## config.mk

```make
export PLATFORM = ihp-sg13g2
export DESIGN_NAME = cdce_multi_ctrl
export DESIGN_NICKNAME = d
export VERILOG_FILES = /design/src/rtl/cdce_multi_ctrl.sv
export SDC_FILE = /design/constraint.sdc
export NUM_CORES = 1
export LEC_CHECK = 0
export ABC_CLOCK_PERIOD_IN_PS = 1500
export BUFFER_PORTS_ARGS = -buffer_cell sg13g2_buf_2
export CAP_MARGIN = 5
export CELL_PAD_IN_SITES_DETAIL_PLACEMENT = 1
export CELL_PAD_IN_SITES_GLOBAL_PLACEMENT = 2
export CORE_MARGIN = 20
export CORE_UTILIZATION = 37
export CTS_CLUSTER_SIZE = 7
export DETAILED_ROUTE_END_ITERATION = 6
export GPL_ROUTABILITY_DRIVEN = 1
export PLACE_DENSITY_LB_ADDON = 0.1
export REMOVE_ABC_BUFFERS = 1
export SYNTH_ARGS = -nofsm -noshare
export SYNTH_HDL_FRONTEND = slang
export SYNTH_SLANG_ARGS = --single-unit
```

## constraint.sdc

```tcl
create_clock -name clk -period 1.5 [get_ports clk]
set_input_delay 0.15 -clock clk [delete_from_list [all_inputs] [get_ports clk]]
set_output_delay 0.15 -clock clk [all_outputs]
set_load 0.01 [all_outputs]
```

## src/rtl/cdce_multi_ctrl.sv

```systemverilog
// Sequencer for several clock-synthesizer devices: issues config/powerdown/wakeup
// start pulses one device at a time, waits for lock after config, retries, and watches for lock loss.

module cdce_lock_mon (
  input  logic clk,
  input  logic rst_n,
  input  logic arm_set,
  input  logic arm_clr,
  input  logic lost_clr,
  input  logic svc,
  input  logic lock,
  output logic lost
);
  logic armed_q, armed_d, lost_q, lost_d;

  always_comb begin
    armed_d = (armed_q | arm_set) & ~arm_clr;
    // A device under service may legitimately drop lock; only idle devices are watched.
    lost_d  = (lost_q | (armed_q & ~lock & ~svc)) & ~lost_clr;
  end

  always_ff @(posedge clk or negedge rst_n) begin
    if (!rst_n) begin
      armed_q <= 1'b0;
      lost_q  <= 1'b0;
    end else begin
      armed_q <= armed_d;
      lost_q  <= lost_d;
    end
  end

  assign lost = lost_q;
endmodule

module cdce_multi_ctrl #(
  parameter int NUM_DEV   = 2,
  parameter int TIMER_W   = 12,
  parameter int MAX_RETRY = 3
) (
  input  logic               clk,
  input  logic               rst_n,
  input  logic               clk_en,
  input  logic               i_config,
  input  logic               i_powerdown,
  input  logic               i_wakeup,
  input  logic [NUM_DEV-1:0] i_dev_mask,
  output logic               o_busy,
  output logic               o_ack,
  output logic               o_err,
  output logic [NUM_DEV-1:0] o_fail_mask,
  output logic [NUM_DEV-1:0] o_dev_config,
  output logic [NUM_DEV-1:0] o_dev_sleep,
  output logic [NUM_DEV-1:0] o_dev_wakeup,
  input  logic [NUM_DEV-1:0] i_dev_tran_busy,
  input  logic [NUM_DEV-1:0] i_dev_pll_lock,
  output logic [NUM_DEV-1:0] o_lock_lost
);
  localparam int RW = (MAX_RETRY < 2) ? 1 : $clog2(MAX_RETRY + 1);
  localparam logic [NUM_DEV-1:0] D_ONE = 1;
  localparam logic [TIMER_W-1:0] T_ONE = 1;
  localparam logic [RW-1:0]      R_ONE = 1;

  typedef enum logic [2:0] {S_IDLE, S_START, S_WAIT_DONE, S_CHECK, S_NEXT, S_DONE} state_t;
  typedef enum logic [1:0] {OP_CFG, OP_PD, OP_WK} op_t;

  state_t             state_q, state_d;
  op_t                op_q, op_d;
  logic [NUM_DEV-1:0] pend_q, pend_d;
  logic [NUM_DEV-1:0] fail_q, fail_d;
  logic [NUM_DEV-1:0] busy_prev_q, busy_prev_d;
  logic [TIMER_W-1:0] timer_q, timer_d;
  logic [RW-1:0]      retry_q, retry_d;

  logic [NUM_DEV-1:0] cur_oh, svc, arm_set, arm_clr, lost_clr, rest;
  logic               one_req, lock_cur, fall_cur;

  always_comb begin
    // Two's-complement trick isolates the lowest pending device.
    cur_oh   = pend_q & (~pend_q + D_ONE);
    rest     = pend_q & ~cur_oh;
    one_req  = (i_config ^ i_powerdown ^ i_wakeup) & ~(i_config & i_powerdown & i_wakeup);
    lock_cur = |(cur_oh & i_dev_pll_lock);
    fall_cur = |(cur_oh & busy_prev_q & ~i_dev_tran_busy);

    state_d      = state_q;
    op_d         = op_q;
    pend_d       = pend_q;
    fail_d       = fail_q;
    busy_prev_d  = i_dev_tran_busy;
    timer_d      = timer_q;
    retry_d      = retry_q;
    arm_set      = '0;
    arm_clr      = '0;
    lost_clr     = '0;
    svc          = '0;
    o_ack        = 1'b0;
    o_err        = 1'b0;
    o_dev_config = '0;
    o_dev_sleep  = '0;
    o_dev_wakeup = '0;

    case (state_q)
      S_IDLE: begin
        if (one_req && (i_dev_mask != '0)) begin
          op_d    = i_config ? OP_CFG : (i_powerdown ? OP_PD : OP_WK);
          pend_d  = i_dev_mask;
          fail_d  = '0;
          retry_d = '0;
          state_d = S_START;
          if (i_config) lost_clr = i_dev_mask;
        end
      end
      S_START: begin
        svc     = cur_oh;
        timer_d = '1;
        case (op_q)
          OP_CFG:  o_dev_config = cur_oh;
          OP_PD:   begin o_dev_sleep = cur_oh; arm_clr = cur_oh; end
          default: o_dev_wakeup = cur_oh;
        endcase
        state_d = S_WAIT_DONE;
      end
      S_WAIT_DONE: begin
        svc     = cur_oh;
        timer_d = '1;
        if (fall_cur) state_d = (op_q == OP_CFG) ? S_CHECK : S_NEXT;
      end
      S_CHECK: begin
        svc = cur_oh;
        if (clk_en && (timer_q != '0)) timer_d = timer_q - T_ONE;
        if (lock_cur) begin
          arm_set = cur_oh;
          state_d = S_NEXT;
        end else if (timer_q == '0) begin
          if (int'(retry_q) < MAX_RETRY) begin
            retry_d = retry_q + R_ONE;
            state_d = S_START;
          end else begin
            fail_d  = fail_q | cur_oh;
            arm_clr = cur_oh;
            state_d = S_NEXT;
          end
        end
      end
      S_NEXT: begin
        svc     = cur_oh;
        pend_d  = rest;
        retry_d = '0;
        state_d = (rest != '0) ? S_START : S_DONE;
      end
      S_DONE: begin
        o_ack   = 1'b1;
        o_err   = |fail_q;
        state_d = S_IDLE;
      end
      default: state_d = S_IDLE;
    endcase
  end

  always_ff @(posedge clk or negedge rst_n) begin
    if (!rst_n) begin
      state_q     <= S_IDLE;
      op_q        <= OP_CFG;
      pend_q      <= '0;
      fail_q      <= '0;
      busy_prev_q <= '0;
      timer_q     <= '0;
      retry_q     <= '0;
    end else begin
      state_q     <= state_d;
      op_q        <= op_d;
      pend_q      <= pend_d;
      fail_q      <= fail_d;
      busy_prev_q <= busy_prev_d;
      timer_q     <= timer_d;
      retry_q     <= retry_d;
    end
  end

  cdce_lock_mon u_mon [NUM_DEV-1:0] (
    .clk      (clk),
    .rst_n    (rst_n),
    .arm_set  (arm_set),
    .arm_clr  (arm_clr),
    .lost_clr (lost_clr),
    .svc      (svc),
    .lock     (i_dev_pll_lock),
    .lost     (o_lock_lost)
  );

  assign o_busy      = (state_q != S_IDLE);
  assign o_fail_mask = fail_q;
endmodule

```

-- After elaboration in Yosys (flattened, before gate mapping)
Index checks and enable logic that the tools add are counted.
- register bits: 29
- word-level logic and storage cells: 130
- bits of input ports: 12
- output and inout port bits: 13
- mux-type cells: 41
- add/sub/neg operators: 3
- bitwise logic cells: 35
- $lt $le $gt $ge: 1
- reductions and logical operators: 25
- eq/ne operators: 14
- operators by type and width (cell ; number):
    2-to-1 mux 2 bit ; 25
    one-hot mux 12 bit (2 select lines) ; 1
    2-to-1 mux 3 bit ; 7
    one-hot mux 3 bit (5 select lines) ; 1
    != test 2 bit, second input constant ; 7
    zero test 12 bit ; 1
    2-to-1 mux 12 bit ; 1
    one-hot mux 2 bit (2 select lines) ; 3
    nonzero test 12 bit ; 1
    subtractor 12 x 1 -> 12 bit, second input constant ; 1
    AND 1 bit ; 11
    AND 2 bit ; 5
    AND reduction 5 bit ; 2
    nonzero test 2 bit ; 5
    OR reduction 2 bit ; 5
    inverter 1 bit ; 9
    == test 3 x 2 -> 1 bit, second input constant ; 2
    == test 3 bit, second input constant ; 2
    inverter 2 bit ; 3
    one-hot mux 2 bit (3 select lines) ; 1
    AND reduction 2 bit ; 3
    nonzero test 3 bit ; 2
    adder 2 x 1 -> 2 bit, second input constant ; 2
    bitwise OR 1 bit ; 4
    12 further kinds ; 15

-- Longest topological paths before layout
Gate-level depths: netlist of the first run.
- word-level depth: 9
- mapped depth: 6
- depth with buffers taken out: 5

-- Cells and area by module
A second synthesis of the first run with hierarchy kept.
- cells, all modules: 217
- area, all modules: 3198.6 µm²
- by module, submodules not included (module ; area each (µm²) ; seq. area each (µm²) ; cells each ; times used):
    cdce_multi_ctrl ; 2901.0 ; 1224.7 ; 201 ; 1
    cdce_lock_mon ; 148.8 ; 98.0 ; 8 ; 2

-- Worst setup path after synthesis of the first run
No wires, ideal clock.
- kind: flip-flop to flip-flop
- start point: reg state_q[1]
- end point: reg timer_q[9]
- period minus slack after synthesis: 1.100 ns
- data arrival time: 0.974 ns
- path buffers: 1
- slack: 0.400 ns
- stages on the path, launching flop included: 7
- library setup time: 0.125 ns
- required time: 1.375 ns
- path through: dfrbpq_1 -> nand3b_1 -> buf_4 -> or4_1 -> nor3_1 -> xnor2_1 -> nand2_1
- word-level cells in the longest chain between the ends: 4
- elaborated cells between the ends (all ways): 8
- classes of those cells: eq/ne (4); mux (1); reduce/logical (3)
- RTL lines (what ; RTL line ; source):
    start: declaration ; 66 ; state_t state_q, state_d;
    start signal: assignment ; 170 ; state_q <= state_d;
    == test 3 x 2 -> 1 bit or == test 3 x 1 -> 1 bit (tied branches) ; 102 ; case (state_q)
    OR reduction 2 bit (no line) ; n/a ;
    nonzero test 2 bit (no line) ; n/a ;
    AND reduction 2 bit (no line) ; n/a ;
    end signal: assignment ; 175 ; timer_q <= timer_d;
    end: declaration ; 71 ; logic [TIMER_W-1:0] timer_q, timer_d;
Parallel ways exist; a longest one is shown, timed or not.
A chain may end at the register's enable or synchronous reset.

-- Worst setup path after layout of the first run
- start point: reg state_q[1]
- end point: out o_dev_config[1]
- word-level cells in the longest chain between the ends: 2
- RTL lines (what ; RTL line ; source):
    == test 3 x 1 -> 1 bit ; 102 ;
    2-to-1 mux 2 bit ; 102 ;
    end: declaration ; 51 ; output logic [NUM_DEV-1:0] o_dev_config,
No other way between the ends.

==> summary.txt, run 1 <==
outcome = finished, final reports clean
routed len/inst = 27.8 um
vias in the first global route = 1644
DIE HEIGHT = 130 um
post-synthesis compound-gate area fraction = 12.2%
post-route cell area = 3410 um^2
number of buffers inserted by port buffering = 24
Hold Path Class = input port to register
wl on Metal2 = 3.44 mm
Seq/Total Area, Yosys = 47.3%
most frequent cells in the layout = dfrbpq_1 (29), buf_2 (25), nand2_1 (24)
Multi-input gate area = 1480 um^2
die area = 16900 um^2
post-synthesis cell area = 3000 um^2
YS warnings = 1
Core Area = 7800 um^2
Yosys reg bits = 29
Starting Density = 38.5%
f_max = 755 MHz
syn avg cell area = 15.6 um^2
Final #Nets = 246
max-cap violations = 0
setup tns final = 0 ns
largest family of logic cells by synthesized area = simple AND/OR/NAND/NOR gates
first-pass GRT wire length = 10.6 mm
dpl cell area = 3250 um^2
CTS buffer count = 9
minimum clock period = 1.32 ns
Crit Path Category = register to primary output
largest net degree at the start of global routing = 9
post-synthesis mux area share = 2.42%
Root Buffer Master = buf_4
Ant. Diodes = 0
final setup fails = 0
1st-iter DRT viols = 86
fill cell count = 564
Fin. Hold Viols = 0
gpl congestion = 0.495
Tcrit/Tclk final = 88.2%
register area = 1420 um^2
# rows = 23
DR pass1 iterations = 4
post-CTS setup buffer count = 0
via count = 1469
Final HPWL DP = 5.15 mm
hold_ws = 0.0247 ns
Clock Path Buffers = 2
n_taps = 0
Netlist cell types = 29
total global-route track usage = 5.66%
worst IR drop on VDD = 3.69 mV
worst-margin pin slew = 0.247 ns
Area Growth Syn to Fin = 13.6%
Mapped Cells = 193
share of cells above drive strength 1 = 17.0%
xor and xnor fraction of the mapped netlist area = 3.86%
slew margin rel. = 90.1%
top layer used by detailed routing = Metal4
Worst Skew = 0.00585 ns
max-fanout violation count = 0
CP Data Arrival Time = 1.17 ns
CTS H-tree lvls = 3
Setup crit start kind = register
Leak = 266 nW
initial antenna violation count = 0
RSZ-0062 raised after global routing = no
Ports = 25
antenna-violating nets left = 0
commonest non-fill, non-tap cell in the layout = dfrbpq_1
Metal4 WL = 105 um
Die W = 130 um
Clock Sinks = 29
total grt overflow = 0
routed wl Metal3 = 2.98 mm
worst-skew pair later-pin latency = 0.22 ns
Clock Pin Slew Worst Setup and Hold Paths = 0.04 ns
WL final = 6.52 mm
Pins Over Slew Limit = 0
drt drc = 0
Simple-Gate Fraction of Synth Area = 30.6%
Worst Path Max Fanout = 8
CP endpoint kind = primary output
TritonCTS clock tree = done
PwrDens = 656 nW/um^2
Vias/cell = 6.25
CP required = 1.35 ns
timing repair:
item                       4_1_cts  5_1_grt
resized for setup                0        1
hold endpoints to repair         0        1
hold buffers                     0        1
setup endpoints to repair        0        2
where the power goes:
| part | internal, mW | switching, mW | total (mW) |
|---|---|---|---|
| Clock | 0.225 | 0.197 | 0.422 |
| Sequential | 1.13 | 0.0635 | 1.20 |
| Combinational | 0.240 | 0.381 | 0.621 |
| Total | 1.60 | 0.642 | 2.24 |
cell type report:
class                      instances  share of cell area (%)
inverter                           8                    1.28
clock inverter                     3                   0.478
multi-input combinational        149                    43.4
clock buffer                       9                    3.83
sequential                        29                    41.6
timing repair buffer              37                    9.46
worst paths after layout:
kind,from,end,slack [ns],cells after the start
max,state_q[1],o_dev_config[1],0.18,5
min,i_dev_tran_busy[0],busy_prev_q[0],0.02,1
max reg2reg,state_q[0],u_mon[1].armed_q,0.19,6
min reg2reg,u_mon[0].lost,u_mon[0].lost,0.31,2
max in group asynchronous,rst_n,busy_prev_q[1],1.02,2
min in group asynchronous,rst_n,timer_q[10],0.16,1
flip-flops by register name, indices dropped and copies added, names as in the netlist:
name and count:
u_mon.lost 2, timer_q 12, pend_q 2, retry_q 2, busy_prev_q 2, state_q 3
u_mon.armed_q 2, op_q 2, o_fail_mask 2
cell usage after synthesis:
| master | count | area, um^2 |
|---|---|---|
| nor4_2 | 1 | 21.8 |
| nand3b_1 | 3 | 38.1 |
| buf_1 | 5 | 36.3 |
| nand3_1 | 8 | 72.6 |
| and2_1 | 5 | 45.4 |
| nor2_1 | 15 | 109 |
| or2_1 | 3 | 27.2 |
| nor4_1 | 3 | 32.7 |
| xor2_1 | 2 | 29.0 |
| nand2_1 | 24 | 174 |
| nand4_1 | 2 | 21.8 |
| xnor2_1 | 6 | 87.1 |
| a221oi_1 | 1 | 14.5 |
| nand2_2 | 1 | 10.9 |
| or3_1 | 2 | 25.4 |
| a22oi_1 | 3 | 32.5 |
| dfrbpq_1 | 29 | 1420 |
| a21o_1 | 3 | 38.1 |
| and3_1 | 2 | 25.4 |
| mux2_1 | 4 | 72.6 |
| nor3_1 | 7 | 63.5 |
| o21ai_1 | 21 | 191 |
| a21oi_1 | 10 | 90.7 |
| nor3_2 | 3 | 49.0 |
| nor2b_1 | 12 | 109 |
| or4_1 | 4 | 58.1 |
| buf_4 | 2 | 29.0 |
| inv_1 | 8 | 43.5 |
| nand2b_1 | 4 | 36.3 |
stage by stage:
step | total power [mW] | cells | util, % | worst slack (ns)
3_3_place_gp | 1.81 | 222 | 41.6 | 0.230
4_1_cts | 2.25 | 234 | 43.5 | 0.0960
5_1_grt | 2.37 | 235 | 43.8 | 0.0486
6_report | 2.24 | 235 | 43.8 | 0.176
2_1_floorplan | 1.58 | 186 | - | 0.212
3_5_place_dp | 1.82 | 222 | 41.6 | 0.208
logic make-up (layout without fill, tap and decap cells):
group                  Yosys count  in the layout
AND/OR/NAND/NOR                 99             99
AO/OA/AOI/OAI                   38             38
flip-flops                      29             29
buffers and inverters           15             57
XOR/XNOR                         8              8
multiplexers                     4              4
per-layer routing:
metal	track usage, %	vias up
Metal3	9.03	21
Metal2	14.2	675
Metal1	-	773
Metal4	0.0554	0
Metal5	0	-
worst max-delay path, cell delays in order (launching register included):
cell      delay, ns
dfrbpq_1       0.18
buf_1          0.13
nand2b_2       0.21
nor3_1         0.19
nor2b_1        0.14
buf_2          0.10
No activity file was read; power rests on OpenSTA's default activity.
==> inputs of run 2 (changes only) <==
--- a/config.mk
+++ b/config.mk
@@ -19,4 +19,5 @@
 export REMOVE_ABC_BUFFERS = 1
 export SYNTH_ARGS = -nofsm -noshare
 export SYNTH_HDL_FRONTEND = slang
+export SYNTH_HIERARCHICAL = 1
 export SYNTH_SLANG_ARGS = --single-unit
==> summary.txt, run 2 <==
outcome = finished, final reports clean
Clock Path Buffers = 2 (unchanged)
most frequent cell after synthesis = dfrbpq_1
CTS buffer count = 9 (unchanged)
Flop pwr share = 51.1% (-2.3 points)
YS warnings = 5 (+4)
die area = 17700 um^2 (+4.5%)
Ports = 25 (unchanged)
post-synthesis cell area = 3200 um^2 (+6.5%)
via count = 1665 (+13%)
setup tns final = 0 ns (unchanged)
CTS H-tree lvls = 3 (unchanged)
most frequent cells in the layout = dfrbpq_1 (29), buf_2 (26), nor2_1 (24)
worst-skew pair later-pin latency = 0.23 ns (about the same)
max-cap violations = 0 (unchanged)
CP Data Arrival Time = 1.46 ns (+0.29 ns)
worst-margin pin slew = 0.347 ns (+0.0997 ns)
gpl congestion = 0.481 (-2.9%)
syn avg cell area = 14.7 um^2 (-5.3%)
# rows = 23 (unchanged)
top flop regs = timer_q: 12 flops, state_q: 3 flops
Setup crit start kind = register
total global-route track usage = 5.90% (+0.24 points)
Tcrit/Tclk final = 90.5% (+2.3 points)
share of cells above drive strength 1 = 15.7% (-1.3 points)
Worst Path Max Fanout = 6 (-2)
Hold Path Class = input port to register
CP required = 1.61 ns (+0.26 ns)
DR pass1 iterations = 4 (unchanged)
Vias/cell = 6.24 (-0.24%)
Logic pwr share = 32.2% (+4.5 points)
leading area contributor after synthesis = dfrbpq_1
routed len/inst = 26.8 um (-3.6%)
Yosys top cell area share = 44.4% (-2.9 points)
slowest CP cell = nor4_2
Netlist cell types = 30 (+3.4%)
Metal4 WL = 136 um (+30%)
setup slack, reg-to-reg = 0.14 ns (-0.05 ns)
Yosys reg bits = 29 (unchanged)
Worst Hold Path EP = pend_q[0]
number of buffers inserted by port buffering = 24 (unchanged)
antenna-violating nets left = 0 (unchanged)
CP endpoint kind = register
n_taps = 0 (unchanged)
largest net degree at the start of global routing = 9 (unchanged)
first-pass GRT wire length = 11.3 mm (+6.5%)
max incr delay on CP = 0.29 ns (+0.08 ns)
routed wl Metal3 = 3.16 mm (+6.1%)
Pins Over Slew Limit = 0 (unchanged)
cells along the critical path = nor4_2, nand3_1, nor4_1, a21oi_1, nand2b_1
initial antenna violation count = 0 (unchanged)
post-CTS sizing = 0 (unchanged)
Most flops, register = timer_q
minimum clock period = 1.36 ns (+0.0342 ns)
Internal = 1.76 mW (+9.8%)
1st-iter DRT viols = 66 (-23%)
wl on Metal2 = 3.85 mm (+12%)
hold path depth = 3 (+2)
worst reg2reg startpoint = timer_q[0]
Final HPWL DP = 5.72 mm (+11%)
slew margin rel. = 86.2% (-4.0 points)
drt drc = 0 (unchanged)
Clock Power Share = 16.7% (-2.1 points)
Area contributors post-synth = dfrbpq_1 (44%), o21ai_1 (6.5%), nor2_1 (5.4%)
Core Area = 8050 um^2 (+3.2%)
Clock Pin Slew Worst Setup and Hold Paths = 0.04 ns (about the same)
Synth Flop Type = dfrbpq_1
DIE HEIGHT = 133 um (+2.2%)
Mapped Cells = 217 (+12%)
Leak = 266 nW (-0.29%)
f_max = 736 MHz (-2.5%)
Die W = 133 um (+2.2%)
vias in the first global route = 1767 (+7.5%)
RR Endpoint = timer_q[10]
Overall Power = 2.54 mW (+13%)
Fin. Hold Viols = 0 (unchanged)
WL final = 7.15 mm (+9.6%)
Psw = 0.784 mW (+22%)
Seq/Total Area, Yosys = 44.4% (-2.9 points)
Final #Nets = 278 (+13%)
Clock Sinks = 29 (unchanged)
min-delay src = i_dev_mask[0]
max-fanout violation count = 0 (unchanged)
Ant. Diodes = 0 (unchanged)
final setup fails = 0 (unchanged)
hold_ws = 0.141 ns (+0.116 ns)
Largest register FFs = 12 (unchanged)
Area Growth Syn to Fin = 14.5%
total grt overflow = 0 (unchanged)
r2r worst-path depth = 5 (-1)
worst IR drop on VDD = 7.91 mV (+110%)
Switching Share = 30.9% (+2.2 points)
commonest non-fill, non-tap cell in the layout = dfrbpq_1
Crit Path Category = register to register
Core Util, Final = 45.5% (+1.7 points)
TritonCTS clock tree = done
Starting Density = 39.7% (+1.2 points)
Worst Skew = 0.0112 ns (+0.00531 ns)
Root Buffer Master = buf_4
commonest cells in the synthesized netlist = dfrbpq_1 (29), nor2_1 (24), o21ai_1 (23)
PwrDens = 694 nW/um^2 (+5.7%)
-- run 2: cell count changes after synthesis, sizes merged, moves of 3 or more --
cell and change:
or4 -3, a21oi +4, nand3 -6, inv +3, nand2b +8, xnor2 -3, nand4 +5, and2 +10
nor2 +10, nand2 -7
-- run 2: kinds of logic (layout without fill, tap and decap cells) --
kind of cell | Yosys count | in the layout | share of synthesized area, %
buffers and inverters | 20 | 70 | 4.94
muxes | 5 | 5 | 2.84
xor gates and xnor gates | 3 | 3 | 1.36
DFF | 29 | 29 | 44.4
AOI/OAI and AO/OA | 46 | 46 | 13.9
and+or+nand+nor | 114 | 114 | 32.5
-- run 2: metrics by stage --
step                      instances  worst slack (ns)  instance area, um^2
final                           267             0.142                 3660
after global routing            267         -0.000271                 3660
after CTS                       263            0.0730                 3610
after detailed placement        251            0.0857                 3460
after global placement          251             0.180                 3460
after floorplan                 208             0.259                 3100
-- run 2: worst max path at each step --
| stage | cells after the start | startpoint | slack, ns | end |
|---|---|---|---|---|
| after detailed placement | 5 | timer_q[0] | 0.09 | o_fail_mask[1] |
| after global placement | 6 | timer_q[0] | 0.18 | u_mon[1]/armed_q |
| after floorplan | 6 | timer_q[8] | 0.26 | u_mon[0]/armed_q |
| after CTS | 5 | timer_q[0] | 0.07 | o_fail_mask[1] |
| final | 5 | timer_q[0] | 0.14 | timer_q[10] |
| after global routing | 5 | timer_q[0] | -0.0003 | timer_q[10] |
-- run 2: timing repair --
item / in CTS / in global routing
setup buffers: 0 / 2
endpoints found under the hold margin: 0 / 2
endpoints found under the setup margin: 0 / 4
hold buffers: 0 / 2
-- run 2: power by group through the flow --
| stage | Sequential [mW] | Combinational [mW] | Clock [mW] |
|---|---|---|---|
| 5_1_grt | 1.32 | 0.923 | 0.470 |
| 6_report | 1.30 | 0.818 | 0.423 |
| 3_3_place_gp | 1.31 | 0.799 | 0 |
| 3_5_place_dp | 1.31 | 0.817 | 0 |
| 2_1_floorplan | 1.33 | 0.472 | 0 |
| 4_1_cts | 1.30 | 0.820 | 0.435 |
-- run 2: metal layers --
layer | global-route usage, % | up-vias | share of wire [%]
Metal1 | - | 863 | -
Metal2 | 15.1 | 778 | 54
Metal3 | 9.26 | 24 | 44
Metal4 | 0 | 0 | 1.9
Metal5 | 0 | - | 0
-- run 2: layout make-up --
cell class | instances | area, um^2
Clock buffer | 9 | 131
Timing Repair Buffer | 47 | 414
Sequential cell | 29 | 1420
Multi-Input combinational cell | 168 | 1620
Fill cell | 585 | 4390
Clock inverter | 3 | 16.3
Inverter | 11 | 59.9
-- run 2: critical path: cells and delay by family, from the launching register on --
kind,cells,cell delay [ns]
DFF,1,0.23
and+or+nand+nor,4,0.90
AOI/OAI and AO/OA,1,0.12
==> inputs of run 3 (changes only) <==
==> constraint.sdc (replaced) <==
create_clock -name clk -period 1.5 [get_ports clk]
set_input_delay 0.075 -clock clk [delete_from_list [all_inputs] [get_ports clk]]
set_output_delay 0.075 -clock clk [all_outputs]
set_load 0.01 [all_outputs]
==> summary.txt, run 3 (synthesized netlist as in run 2, its figures left out) <==
top layer used by detailed routing = Metal4
max-cap violations = 0 (unchanged)
die area = 17700 um^2 (unchanged)
Non-Filler Instances = 267 (unchanged)
CP endpoint kind = register
antenna-violating nets left = 0 (unchanged)
Final #Nets = 278 (unchanged)
wl on Metal2 = 3.84 mm (-0.16%)
CP Data Arrival Time = 1.45 ns (about the same)
Worst Skew = 0.00822 ns (-0.00294 ns)
slowest CP cell = nor4_2
worst-skew pair later-pin latency = 0.23 ns (about the same)
number of buffers inserted by port buffering = 24 (unchanged)
Worst Path Max Fanout = 6 (unchanged)
Leak = 260 nW (-1.9%)
Clock Path Buffers = 2 (unchanged)
setup tns final = 0 ns (unchanged)
Largest register FFs = 12 (unchanged)
initial antenna violation count = 0 (unchanged)
Fin. Hold Viols = 0 (unchanged)
RSZ-0062 raised after global routing = no
most frequent cells in the layout = dfrbpq_1 (29), buf_2 (26), nor2_1 (24)
Ant. Diodes = 0 (unchanged)
Clock Pin Slew Worst Setup and Hold Paths = 0.04 ns (about the same)
first-pass GRT wire length = 11.4 mm (+1.3%)
Vias/cell = 6.12 (-1.9%)
total global-route track usage = 5.91% (+0.012 points)
1st-iter DRT viols = 64 (-3.0%)
max incr delay on CP = 0.28 ns (about the same)
Ports = 25 (unchanged)
largest net degree at the start of global routing = 9 (unchanged)
dpl cells = 250 (-0.40%)
Setup crit start kind = register
max-fanout violation count = 0 (unchanged)
CTS buffer count = 9 (unchanged)
top flop regs = timer_q: 12 flops, state_q: 3 flops
Hold Path Class = input port to register
n_taps = 0 (unchanged)
# rows = 23 (unchanged)
TritonCTS clock tree = done
routed wl Metal3 = 3.20 mm (+1.0%)
slew margin rel. = 86.2% (about the same)
via count = 1634 (-1.9%)
Crit Path Category = register to register
min-delay src = i_dev_pll_lock[1]
DR pass1 iterations = 4 (unchanged)
Most flops, register = timer_q
WL final = 7.14 mm (-0.17%)
minimum clock period = 1.34 ns (-0.0155 ns)
Area Growth Syn to Fin = 14.5% (unchanged)
commonest non-fill, non-tap cell in the layout = dfrbpq_1
Final HPWL DP = 5.70 mm (-0.32%)
CP top delay family = simple AND/OR/NAND/NOR gates
worst IR drop on VDD = 3.85 mV (-51%)
total grt overflow = 0 (unchanged)
outcome = finished, final reports clean
Core Area = 8050 um^2 (unchanged)
PwrDens = 689 nW/um^2 (-0.64%)
launch point of the critical path = timer_q[0]
worst reg2reg startpoint = timer_q[0]
CTS H-tree lvls = 3 (unchanged)
Tcrit/Tclk final = 89.5% (-1.0 points)
Root Buffer Master = buf_4
f_max = 745 MHz (+1.2%)
Die W = 133 um (unchanged)
worst-margin pin slew = 0.345 ns (-0.00201 ns)
Metal4 WL = 99 um (-27%)
gpl congestion = 0.481 (about the same)
routed len/inst = 26.7 um (-0.17%)
final setup fails = 0 (unchanged)
CP required = 1.61 ns (about the same)
share of cells above drive strength 1 = 15.7% (unchanged)
WP buf/inv = 0 (unchanged)
Starting Density = 39.7% (unchanged)
DIE HEIGHT = 133 um (unchanged)
cells along the critical path = nor4_2, nand3_1, nor4_1, a21oi_1, nand2b_1
drt drc = 0 (unchanged)
Pins Over Slew Limit = 0 (unchanged)
vias in the first global route = 1758 (-0.51%)
fill cell count = 600 (+2.6%)
Clock Sinks = 29 (unchanged)
==> run 3: routing by layer <==
metal	track usage, %	vias up
Metal3	9.32	14
Metal2	14.8	747
Metal5	0	-
Metal1	-	873
Metal4	0.214	0
==> run 3: timing repair <==
action,4_1_cts,5_1_grt
setup endpoints to repair,0,4
hold endpoints to repair,2,0
resized for setup,0,0
setup buffers,0,3
hold buffers,2,0
==> run 3: path summary, 6_finish.rpt <==
| kind | to | slack, ns | cells after the start |
|---|---|---|---|
| max in group asynchronous | o_fail_mask[0] | 1.01 | 3 |
| min in group asynchronous | timer_q[6] | 0.07 | 1 |
| worst max register to register | timer_q[10] | 0.16 | 5 |
| worst min register to register | u_mon[0]/lost | 0.30 | 2 |
| worst min-delay path | u_mon[1]/lost | 0.06 | 3 |
| worst max-delay path | timer_q[10] | 0.16 | 5 |
==> run 3: per-stage QoR <==
stage | utilization [%] | hold WS (ns) | setup slack [ns] | instance area, um^2 | power [mW]
2_1_floorplan | - | 0.107 | 0.259 | 3100 | 1.80
3_3_place_gp | 42.8 | 0.172 | 0.180 | 3450 | 2.10
3_5_place_dp | 42.8 | 0.177 | 0.0916 | 3450 | 2.11
4_1_cts | 45.1 | 0.0531 | 0.0810 | 3630 | 2.56
5_1_grt | 45.5 | 0.0563 | 0.0467 | 3660 | 2.69
6_report | 45.5 | 0.0621 | 0.158 | 3660 | 2.52
==> run 3: tightest hold or removal path, delay by kind of cell <==
kind	cells	cell delay [ns]
AO/OA/AOI/OAI	1	0.05
buffers and inverters	1	0.06
AND/OR/NAND/NOR	1	0.07
==> run 3: final cells by class <==
class                           instances  area, um^2  share of cell area, %
Inverter                               11        59.9                   1.64
Timing Repair Buffer                   47         414                   11.3
Multi-Input combinational cell        168        1620                   44.3
Sequential cell                        29        1420                   38.8
Clock buffer                            9         131                   3.57
Clock inverter                          3        16.3                  0.446
==> run 3: power breakdown <==
group	internal (mW)	total (mW)	switching [mW]
combinational	0.313	0.798	0.485
sequential	1.21	1.30	0.0850
clock	0.225	0.428	0.202
